File: src/rtl/ifetch_pkg.sv
// rtl/ifetch_pkg.sv - shared constants, entry layout and FSM encoding for the fetch unit
package ifetch_pkg;

    localparam logic [3:0]  EXC_IADDR_MISALIGNED = 4'd0;
    localparam logic [3:0]  EXC_IACCESS_FAULT    = 4'd1;
    localparam logic [31:0] NOP_INSTR            = 32'h00000013;

    // {pc, instr, exc_en, exc_code, exc_val}
    localparam int ENTRY_W = 64 + 32 + 1 + 4 + 64;

    typedef enum logic [0:0] {
        ST_FETCH      = 1'b0,
        ST_FAULT_WAIT = 1'b1
    } fetch_state_e;

    typedef struct packed {
        logic [63:0] pc;
        logic [31:0] instr;
        logic        exc_en;
        logic [3:0]  exc_code;
        logic [63:0] exc_val;
    } fetch_entry_t;

    // Value shown on the decode side whenever no entry is available
    function automatic fetch_entry_t idle_entry();
        fetch_entry_t e;
        e.pc       = 64'h0;
        e.instr    = NOP_INSTR;
        e.exc_en   = 1'b0;
        e.exc_code = 4'h0;
        e.exc_val  = 64'h0;
        return e;
    endfunction

endpackage

File: src/rtl/ifetch_fifo.sv
// rtl/ifetch_fifo.sv - fetched-instruction buffer with synchronous flush, push and pop
module ifetch_fifo
    import ifetch_pkg::*;
#(
    parameter int DEPTH = 2
) (
    input  logic                     clk,
    input  logic                     rst,
    input  logic                     flush,
    input  logic                     push,
    input  logic [ENTRY_W-1:0]       push_data,
    input  logic                     pop,
    output logic [ENTRY_W-1:0]       head_data,
    output logic [$clog2(DEPTH):0]   count
);

    localparam int AW = $clog2(DEPTH);
    localparam int CW = AW + 1;

    logic [ENTRY_W-1:0] mem_q [DEPTH];
    logic [ENTRY_W-1:0] mem_d [DEPTH];
    logic [AW-1:0]      rd_q, rd_d;
    logic [AW-1:0]      wr_q, wr_d;
    logic [CW-1:0]      count_q, count_d;
    logic               push_ok;
    logic               pop_ok;

    // Storage, pointers and occupancy; a flush with a push leaves exactly that one entry
    always_comb begin
        mem_d   = mem_q;
        rd_d    = rd_q;
        wr_d    = wr_q;
        count_d = count_q;
        pop_ok  = pop && (count_q != '0);
        push_ok = push && ((count_q < CW'(DEPTH)) || pop_ok);
        if (flush) begin
            rd_d = '0;
            if (push) begin
                mem_d[0] = push_data;
                wr_d     = AW'(1);
                count_d  = CW'(1);
            end else begin
                wr_d    = '0;
                count_d = '0;
            end
        end else begin
            if (push_ok) begin
                mem_d[wr_q] = push_data;
                wr_d        = wr_q + AW'(1);
            end
            if (pop_ok) begin
                rd_d = rd_q + AW'(1);
            end
            case ({push_ok, pop_ok})
                2'b10:   count_d = count_q + CW'(1);
                2'b01:   count_d = count_q - CW'(1);
                default: count_d = count_q;
            endcase
        end
    end

    // Buffer state registers
    always_ff @(posedge clk or posedge rst) begin
        if (rst) begin
            for (int i = 0; i < DEPTH; i++) begin
                mem_q[i] <= '0;
            end
            rd_q    <= '0;
            wr_q    <= '0;
            count_q <= '0;
        end else begin
            mem_q   <= mem_d;
            rd_q    <= rd_d;
            wr_q    <= wr_d;
            count_q <= count_d;
        end
    end

    assign head_data = mem_q[rd_q];
    assign count     = count_q;

endmodule

File: src/rtl/ifetch_unit.sv
// rtl/ifetch_unit.sv - instruction fetch: pc sequencing, fault handling and redirect into a small buffer
module ifetch_unit
    import ifetch_pkg::*;
#(
    parameter logic [63:0] RESET_PC   = 64'h0,
    parameter int          FIFO_DEPTH = 2
) (
    input  logic        clk,
    input  logic        rst,
    output logic [63:0] pc_addr,
    input  logic [31:0] instruction,
    input  logic        imem_exc_en,
    input  logic [3:0]  imem_exc_code,
    input  logic [63:0] imem_exc_val,
    input  logic        redirect_en,
    input  logic [63:0] redirect_pc,
    output logic        if_valid,
    input  logic        if_ready,
    output logic [31:0] if_instr,
    output logic [63:0] if_pc,
    output logic        if_exc_en,
    output logic [3:0]  if_exc_code,
    output logic [63:0] if_exc_val
);

    localparam int CW = $clog2(FIFO_DEPTH) + 1;
    localparam logic [CW-1:0] DEPTH_C = CW'(FIFO_DEPTH);

    fetch_state_e   state_q, state_d;
    logic [63:0]    pc_q, pc_d;
    logic [CW-1:0]  fifo_count;
    logic [ENTRY_W-1:0] fifo_head;
    fetch_entry_t   head_entry;
    fetch_entry_t   push_entry;
    logic           fifo_push;
    logic           fifo_pop;
    logic           fifo_flush;
    logic           pop_req;
    logic           room;
    logic           fetch_push;
    logic           misaligned;

    assign pc_addr    = pc_q;
    assign if_valid   = (fifo_count != '0);
    assign pop_req    = if_valid && if_ready;
    assign misaligned = (redirect_pc[1:0] != 2'b00);
    assign room       = (fifo_count < DEPTH_C) || ((fifo_count == DEPTH_C) && pop_req);
    assign fetch_push = (state_q == ST_FETCH) && room;

    // FSM state and fetch pc registers
    always_ff @(posedge clk or posedge rst) begin
        if (rst) begin
            state_q <= ST_FETCH;
            pc_q    <= RESET_PC;
        end else begin
            state_q <= state_d;
            pc_q    <= pc_d;
        end
    end

    // Next state: redirect wins; a faulting fetch parks the unit until the next redirect
    always_comb begin
        state_d = state_q;
        if (redirect_en) begin
            state_d = misaligned ? ST_FAULT_WAIT : ST_FETCH;
        end else if (fetch_push && imem_exc_en) begin
            state_d = ST_FAULT_WAIT;
        end
    end

    // Datapath controls: what enters the buffer and where pc goes next
    always_comb begin
        fifo_flush = redirect_en;
        fifo_pop   = pop_req && !redirect_en;
        fifo_push  = 1'b0;
        pc_d       = pc_q;
        push_entry.pc       = pc_q;
        push_entry.instr    = imem_exc_en ? NOP_INSTR : instruction;
        push_entry.exc_en   = imem_exc_en;
        push_entry.exc_code = imem_exc_en ? imem_exc_code : 4'h0;
        push_entry.exc_val  = imem_exc_en ? imem_exc_val : 64'h0;
        if (redirect_en) begin
            pc_d = redirect_pc;
            if (misaligned) begin
                fifo_push           = 1'b1;
                push_entry.pc       = redirect_pc;
                push_entry.instr    = NOP_INSTR;
                push_entry.exc_en   = 1'b1;
                push_entry.exc_code = EXC_IADDR_MISALIGNED;
                push_entry.exc_val  = redirect_pc;
            end
        end else if (fetch_push) begin
            fifo_push = 1'b1;
            if (!imem_exc_en) begin
                pc_d = pc_q + 64'd4;
            end
        end
    end

    ifetch_fifo #(
        .DEPTH (FIFO_DEPTH)
    ) u_fifo (
        .clk       (clk),
        .rst       (rst),
        .flush     (fifo_flush),
        .push      (fifo_push),
        .push_data (push_entry),
        .pop       (fifo_pop),
        .head_data (fifo_head),
        .count     (fifo_count)
    );

    // Decode-facing view of the head entry, idle pattern when empty
    always_comb begin
        head_entry  = if_valid ? fetch_entry_t'(fifo_head) : idle_entry();
        if_pc       = head_entry.pc;
        if_instr    = head_entry.instr;
        if_exc_en   = head_entry.exc_en;
        if_exc_code = head_entry.exc_code;
        if_exc_val  = head_entry.exc_val;
    end

endmodule

File: config.mk
export PLATFORM = asap7
export DESIGN_NAME = ifetch_unit
export DESIGN_NICKNAME = d
export VERILOG_FILES = /design/src/rtl/ifetch_pkg.sv /design/src/rtl/ifetch_fifo.sv /design/src/rtl/ifetch_unit.sv
export SDC_FILE = /design/constraint.sdc
export NUM_CORES = 1
export LEC_CHECK = 0
export BUFFER_PORTS_ARGS = -buffer_cell BUFx2_ASAP7_75t_R
export CAP_MARGIN = 10
export CELL_PAD_IN_SITES_DETAIL_PLACEMENT = 1
export CELL_PAD_IN_SITES_GLOBAL_PLACEMENT = 2
export CORE_MARGIN = 1
export CORE_UTILIZATION = 40
export CORNER = BC
export DETAILED_ROUTE_END_ITERATION = 16
export GPL_ROUTABILITY_DRIVEN = 1
export PLACE_DENSITY = 0.86
export SYNTH_ARGS = -nofsm -noshare
export SYNTH_HDL_FRONTEND = slang
export SYNTH_SLANG_ARGS = --single-unit
File: constraint.sdc
# times in ps, capacitances in fF
create_clock -name clk -period 1465 [get_ports clk]
set_input_delay 293 -clock clk [delete_from_list [all_inputs] [get_ports clk]]
set_output_delay 293 -clock clk [all_outputs]
set_load 2 [all_outputs]
# ---- Word level (Yosys, flattened, before mapping)
# Cells that the tools add are included.
dict set report totals {
  memories 0
  rom_bits 0
  output_inout_bits 230
  elab_cells 77
  latch_bits 0
  in_bits 169
  mem_bits_rw 0
  ff_bits 399
}
dict set report op_classes {
  div_mod_pow 0
  mux 31
  reduce_logical 21
  n_eq_ne 5
  n_shift 0
  add_sub_neg 5
  n_mul 0
  order_cmp 4
  n_bitwise 4
}
# op n
set ops {}
lappend ops {{$mux W165} 9}
lappend ops {{$bwmux W330} 1}
lappend ops {{$mux W330} 1}
lappend ops {{$mux W64} 4}
lappend ops {{$demux W165 S1} 1}
lappend ops {{$add A64 B3 Y64 const B} 1}
lappend ops {{$mux W32} 1}
lappend ops {{$reduce_bool A2 Y1} 6}
lappend ops {{$mux W1} 11}
lappend ops {{$logic_and A1 B1 Y1} 8}
lappend ops {{$reduce_and A2 Y1} 3}
lappend ops {{$eq A2 B2 Y1 const B} 2}
lappend ops {{$ge A2 B2 Y1 const B} 2}
lappend ops {{$mux W4} 1}
lappend ops {{$ne A2 B1 Y1 const B} 2}
lappend ops {{$not A1 Y2} 2}
lappend ops {{$pmux W2 S2} 1}
lappend ops {{$reduce_bool A3 Y1} 1}
lappend ops {{$add A1 B1 Y1 const B} 2}
lappend ops {{$add A2 B1 Y2 const B} 1}
lappend ops {{$eq A2 B1 Y1 const B} 1}
lappend ops {{$logic_or A1 B1 Y1} 2}
lappend ops {{$lt A2 B1 Y1 const B} 1}
lappend ops {{$lt A2 B2 Y1 const B} 1}
lappend ops {{4 further kinds} 5}

# ---- Logic depth before layout (Yosys ltp)
# Gate-level depths: netlist (run 1).
dict set report logic_depth {
  word_depth 11
  depth_mapped 9
  depth_no_buf 5
}

# ---- By module
# A second synthesis (run 1) with hierarchy kept.
dict set report hier_totals {
  hier_cells 2548
  hier_area_um2 341.755
}
# mod n_inst seq_area_each_um2 area_each_um2 cells_each
set by_module_without_submodules {}
lappend by_module_without_submodules {ifetch_fifo 1 126.613 239.928 1646}
lappend by_module_without_submodules {ifetch_unit 1 24.640 101.827 902}

# ---- Worst setup path before layout (run 1)
# No wires, ideal clock.
dict set report synth_timing {
  path_kind {in2reg}
  startpoint {input if_ready}
  endpoint {register u_fifo.mem_q[0] (netlist bit)}
  setup_slack_ps 979.3
  t_arrival_ps 471.1
  cell_stages 9
  t_required_ps 1450.3
  path_buffers 4
  setup_time_ps 14.7
  cell_sequence {BUFx2 AO21x1 NAND2x1 OR4x1 BUFx2 BUFx2 BUFx2 NAND2x1 OA21x2}
}
dict set report synth_between {
  elab_chain_cells 8
  word_cells_on_any_way 11
  classes_between {mux (2); reduce/logical (9)}
}
# item line
set synth_rtl {}
lappend synth_rtl {{start: declaration} ifetch_unit.sv:18} ;# input logic if_ready,
lappend synth_rtl {{$logic_and A1 B1 Y1 (*)} ifetch_unit.sv:45} ;# assign pop_req = if_valid && if_ready;
lappend synth_rtl {{$logic_and A1 B1 Y1} ifetch_unit.sv:47} ;# assign room = (fifo_count < DEPTH_C) || ((fifo_count == DEPTH_C) && pop_req);
lappend synth_rtl {{$logic_or A1 B1 Y1} ifetch_unit.sv:47}
lappend synth_rtl {{$logic_and A1 B1 Y1} ifetch_unit.sv:48} ;# assign fetch_push = (state_q == ST_FETCH) && room;
lappend synth_rtl {{$mux W1} ifetch_unit.sv:92} ;# end else if (fetch_push) begin
lappend synth_rtl {{$mux W1} ifetch_unit.sv:82} ;# if (redirect_en) begin
lappend synth_rtl {{$logic_and A1 B1 Y1 (*)} ifetch_fifo.sv:35} ;# push_ok = push && ((count_q < CW'(DEPTH)) || pop_ok);
lappend synth_rtl {{$reduce_and A2 Y1 (no source line) (*)} n/a}
lappend synth_rtl {{end signal: assignment} ifetch_fifo.sv:72} ;# mem_q <= mem_d;
lappend synth_rtl {{end: declaration} ifetch_fifo.sv:20} ;# logic [ENTRY_W-1:0] mem_q [DEPTH];
# Mark *: on every way between the ends. The rest lies on a longest branch, timed or not.
# A chain may end at the register's enable or synchronous reset.

# ---- Final worst setup path (run 1)
dict set report layout_timing {
  startpoint {register u_fifo.rd_q}
  endpoint {output if_pc[29]}
}
dict set report layout_between {
  elab_chain_cells 5
}
# item line
set layout_rtl {}
lappend layout_rtl {{start: declaration} ifetch_fifo.sv:22} ;# logic [AW-1:0] rd_q, rd_d;
lappend layout_rtl {{start signal: assignment} ifetch_fifo.sv:73} ;# rd_q <= rd_d;
lappend layout_rtl {{$not A1 Y2 (implied by the code)} ifetch_fifo.sv:79} ;# assign head_data = mem_q[rd_q];
lappend layout_rtl {{$mux W165 (implied by the code) (3 in a row)} ifetch_fifo.sv:79}
lappend layout_rtl {{$mux W165} ifetch_unit.sv:115} ;# head_entry = if_valid ? fetch_entry_t'(fifo_head) : idle_entry();
lappend layout_rtl {{end: declaration} ifetch_unit.sv:20} ;# output logic [63:0] if_pc,
# Every way passes these cells. The select of a mux whose other input is x is not followed.

==> results.yml, run 1 <==
run_status:
  status: "complete, but fails checks"
  violations: "slew limit"
detailed_routing:
  wl_per_cell_um: 2.87
  wirelength_um: 9540
  antenna_left: 0
  drt_iter0_markers: 549
  route.m3.wl_um: 4680
  wl_m4_um: 1020
  post-route-drc-count: 0
  via_per_inst: 7.80
  vias: 26000
  firstDrtPassIters: 4
  drt-m2-wl_um: 3620
die:
  start_util: 0.403
  rows: 106
  core_sq_um: 824
  fp.dieH_um: 30.8
  ios: 399
  dieWidth_um: 30.8
  dieArea_sq_um: 950
timing:
  tightestPinTransition_ps: 434
  rsz0062_at_grt: "no"
  setup_violations: 0
  final-max-slew-violation-count: 59
  finalCritPeriodShare: 0.485
  finalHoldViolations: 0
  slew_headroom: -0.356
  fmax_mhz: 1410
  final.setup.tns_ps: 0
  whs_ps: 40.8
  clock-skew-final_ps: 7.34
  fin_crit_ps: 711
power_and_ir_drop:
  p_per_area_mw_per_mm2: 3280
  max-vdd-ir-drop_mv: 1.14
  power_leakage_nw: 185
placement:
  port_buffers: 398
  gp_congestion: 0.555
  place_hpwl_um: 6160
clocking:
  cts_setup_buffers: 0
  numCtsBuffers: 23
  cts_tree: "done"
  cts_hold_buf: 0
  htreeDepth: 1
  clock-sinks: 399
  ctsRootBufferMaster: "BUFx8"
  cts_buffer_depth: 3
  clkTransAtPathRegs_ps: 14
  insertion_delay_ps: 73
  cts-resized-gates: 0
setup_path:
  reg2reg_to: "u_fifo.mem_q[139]"
  cp_data_arrival_time_ps: 418
  worstSetupStartpointType: "flop"
  critical_path.endpoint_type: "output pin"
  required_ps: 1172
  worstSetupStartpoint: "u_fifo.rd_q"
  cp_max_fo: 67
  reg2reg_slack_ps: 959
  reg2reg_depth: 7
  crit_type: "flop to output pin"
  r2r-start: "u_fifo.count[1]"
cells_and_area:
  register_area_sq_um: 151
  drive_gt1_frac: 0.297
  diodes: 0
  final_nets: 3218
  num-fill-cells: 5457
  multiInputGateArea_sq_um: 152
  area_growth_syn_to_layout_pct: 14.9
synth:
  async_reset_ff_frac: 1.00
  yosysWarningCount: 1
  synth_top_area_share: 0.455
  yosys_register_bits: 399
  synthCells: 2423
  synth_commonest_cells: "DFFASRHQNx1, AO21x1, NAND2x1"
  synthFlopType: "DFFASRHQNx1"
  syn_area_sq_um: 332
  synth_area_leaders: "DFFASRHQNx1, AO21x1, NAND2x1"
  yosysMostFrequentCell: "DFFASRHQNx1"
  ys_types: 35
  synth_area_leader_cell: "DFFASRHQNx1"
  synthesis.area_per_instance_sq_um: 0.137
  ys_seq_area_frac: 0.455
global_routing:
  grt.overflow.total: 0
  grt_usage: 0.116
  grt_pass1_wl_um: 14300
  grt_pass1_vias: 24300
  grt_max_degree: 169
worst_hold_path:
  hold-path-cell-count: 1
  hold_start: "pc_addr[0]"
  min_to: "pc_addr[0]"
  holdCritPathClass: "flop to flop"
job:
  maxCapViolCount: 0
[sequential cells by signal (all words and copies together) (netlist names)]
register,count
state_q,1
u_fifo.wr_q,1
pc_addr,64
u_fifo.rd_q,1
u_fifo.count,2
u_fifo.mem_q,330
[layout by cell type (no fill, tap or decap), types with 33 or more instances in the layout]
cell	n
BUFx2	401
DFFASRHQNx1	399
TIEHIx1	399
AO21x1	306
NAND2x1	299
INVx1	271
OA211x2	172
AND3x1	170
OA21x2	142
NOR2x1	70
AO22x1	67
AND2x2	55
OR3x1	43
AND4x1	33
[where the power goes]
| part | internal, mW | switching [mW] | total, mW |
|---|---|---|---|
| Clock | 0.159 | 0.154 | 0.313 |
| Combinational | 0.210 | 0.204 | 0.414 |
| Sequential | 0.456 | 0.0705 | 0.526 |
[cell type report]
class | instances | area share
well taps | 266 | 0.0203
repair buffers | 425 | 0.0843
inverters | 274 | 0.0316
flip-flops and latches | 399 | 0.396
tie cells | 399 | 0.0457
multi-input cells | 1527 | 0.399
clock inverters | 9 | 0.00206
clock buffers | 31 | 0.0213
[through the flow]
stage                      util  instance area [sq um]  total power, mW  worst slack [ps]  instances
after floorplan               -                    350            0.861               406       2821
final                     0.464                    382             1.25               754       3330
after global routing      0.464                    382             1.29               744       3330
after global placement    0.452                    372            0.939               754       3288
after CTS                 0.463                    381             1.26               755       3328
after detailed placement  0.452                    372            0.945               756       3288
[worst max-delay path, cell delays in order (launching register included)]
cell         delay, ps
DFFASRHQNx1         49
INVx3               58
BUFx3               64
BUFx3               60
NAND2x1              9
OA211x2             31
BUFx2               18
[per-layer routing]
| metal | vias to the layer above | track usage | share of wire |
|---|---|---|---|
| M1 | 9074 | - | - |
| M5 | 0 | 0.0180 | 0.024 |
| M6 | 0 | 0 | 0 |
| M3 | 1654 | 0.239 | 0.49 |
| M7 | - | 0 | 0 |
| M2 | 15000 | 0.275 | 0.38 |
| M4 | 241 | 0.0355 | 0.11 |
[cells by family (layout without fill, tap and decap cells)]
group / count (synthesis) / count (layout) / share of synthesized area
xor+xnor: 28 / 28 / 0.0135
buf+inv: 496 / 739 / 0.0869
compound gates: 752 / 752 / 0.241
other cells: 1 / 399 / 0.000132
simple gates: 747 / 747 / 0.203
flops: 399 / 399 / 0.455
[worst max path at each step]
stage | endpoint | cells after the start | slack [ps]
floorplan | pc_addr[0] | 1 | 406
global placement | u_fifo.mem_q[38] | 8 | 754
detailed placement | u_fifo.mem_q[145] | 8 | 756
global route | if_pc[29] | 6 | 744
CTS | if_pc[23] | 6 | 755
finish | if_pc[29] | 6 | 754
Power figures use the tool's default switching activity.
==> run 2: changes to the inputs <==
CORE_UTILIZATION = 35   (was 40)
PLACE_DENSITY = 0.8   (was 0.86)
clock period = 640 ps   (was 1465 ps; I/O delays follow)
==> run 2 against run 1 <==
  * The run now ends clean
  * Worst setup slack worse by 580 ps
  * Wire length grew 1.9%
  * Clock skew increased by 1.9 ps
  * Cell count grew 0.93%
  * Sequential cell count unchanged
  * Register-to-register slack lost 690 ps
  * Largest cell class unchanged
==> results.yml, run 2 (same netlist as run 1, synthesis figures left out) <==
die:
  start_util: 0.354
  core_sq_um: 939
  dieWidth_um: 32.8
  dieArea_sq_mm: 0.00108
  rows: 113
  ios: 399
  fp.dieH_um: 32.8
global_routing:
  grt.overflow.total: 0
  grt_usage: 0.105
  grt_max_degree: 107
  grt_pass1_vias: 24300
  grt_pass1_wl_um: 14400
cells_and_area:
  diodes: 0
  final_area_sq_um: 385
  regMostFlops: "u_fifo.mem_q"
  drive_gt1_frac: 0.300
  mostFrequentLayoutCells: "BUFx2, DFFASRHQNx1, TIEHIx1"
  largest_reg_flops: 330
  area_growth_syn_to_layout_pct: 15.8
  final_nets: 3231
detailed_routing:
  drt_iter0_markers: 576
  route.m3.wl_um: 4680
  drt-m2-wl_um: 3730
  post-route-drc-count: 0
  wl_m4_um: 1040
  wl_per_cell_um: 2.89
  wirelength_um: 9730
  antenna_left: 0
  firstDrtPassIters: 6
  via_per_inst: 7.75
  vias: 26100
setup_path:
  critical_path.endpoint_type: "output pin"
  cp_data_arrival_time_ps: 340
  r2r-start: "pc_addr[4]"
  worstSetupStartpoint: "u_fifo.count[1]"
  slowest_delay_ps: 78
  required_ps: 512
  path_cells: "NAND2x2 -> BUFx3 -> OA211x2 -> BUFx2"
  worstSetupStartpointType: "flop"
  crit_type: "flop to output pin"
  crit_path_top_delay_cell: "NAND2x2"
  cp_top_family: "simple AND/OR/NAND/NOR gates"
  path_buf_inv: 2
  cp_max_fo: 60
clocking:
  cts_buffer_depth: 3
  insertion_delay_ps: 76
  numCtsBuffers: 23
  ctsRootBufferMaster: "BUFx8"
  cts-resized-gates: 0
  cts_tree: "done"
  htreeDepth: 1
  clock-sinks: 399
  clkTransAtPathRegs_ps: 14
  cts_setup_buffers: 0
  cts_hold_buf: 0
run_status:
  status: "completed"
timing:
  fin_crit_ps: 468
  tightestPinTransition_ps: 227
  slew_headroom: 0.290
  final.setup.tns_ps: 0
  finalCritPeriodShare: 0.731
  clock-skew-final_ps: 9.29
  final-max-slew-violation-count: 0
  rsz0062_at_grt: "no"
  setup_violations: 0
  fmax_mhz: 2140
  finalHoldViolations: 0
placement:
  port_buffers: 398
  gp_congestion: 0.561
  place_area_sq_um: 374
  place_hpwl_um: 6490
power_and_ir_drop:
  pwr-share-clk: 0.260
  max-vdd-ir-drop_mv: 2.45
  power.switching_fraction: 0.338
  seq_power_share: 0.414
  combinationalPowerShare: 0.326
  p_per_area_mw_per_mm2: 7560
  p_int_mw: 1.92
  power_leakage_nw: 187
  power_switching_uw: 983
worst_hold_path:
  holdCritPathClass: "flop to flop"
  hold_start: "pc_addr[0]"
job:
  maxCapViolCount: 0
-- run 2: changes by cell type in the layout (fill, tap and decap cells not counted), sizes merged --
| cell | previous run | this run |
|---|---|---|
| BUF | 456 | 471 |
| INV | 283 | 281 |
| CKINVDC | 0 | 1 |
-- run 2: worst paths after layout --
| kind | slack (ps) | end | depth (start not counted) |
|---|---|---|---|
| worst max-delay path | 172 | if_exc_val[31] | 4 |
| worst min-delay path | 41 | pc_addr[0] | 1 |
| worst max register to register | 273 | pc_addr[58] | 6 |
| worst min register to register | 41 | pc_addr[0] | 1 |
| max in group asynchronous | 411 | pc_addr[25] | 3 |
| min in group asynchronous | 68 | u_fifo.mem_q[214] | 2 |
-- run 2: final cells by class --
class                      count  area [sq um]
fill                        5849           554
multi-input combinational   1527           152
timing repair buffer         438          33.5
inverter                     274          12.1
clock buffer                  33          8.94
clock inverter                 8         0.962
sequential                   399           151
tap                          283          8.25
tie                          399          17.5
-- run 2: power by group through the flow --
stage                     logic [mW]  registers [mW]  clock network, mW
after floorplan                0.748            1.21                  0
after global placement         0.934            1.22                  0
after detailed placement       0.944            1.22                  0
after CTS                      0.949            1.21              0.766
after global routing           0.994            1.21              0.792
final                          0.946            1.20              0.757
-- run 2: metrics by stage --
| stage | setup slack, ps | power [mW] | hold slack (ps) | util | cells |
|---|---|---|---|---|---|
| global placement | 218 | 2.15 | 39.9 | 0.399 | 3319 |
| global route | 155 | 3.00 | 42.1 | 0.410 | 3361 |
| finish | 172 | 2.91 | 40.9 | 0.410 | 3361 |
| CTS | 173 | 2.92 | 41.0 | 0.409 | 3360 |
| detailed placement | 217 | 2.17 | 40.7 | 0.399 | 3319 |
| floorplan | 132 | 1.96 | 38.9 | - | 2821 |
-- run 2: layer usage --
metal | GRT usage | part of all wire
M7 | 0 | 0
M6 | 0 | 0
M5 | 0.0188 | 0.028
M4 | 0.0309 | 0.11
M3 | 0.213 | 0.48
M2 | 0.249 | 0.38
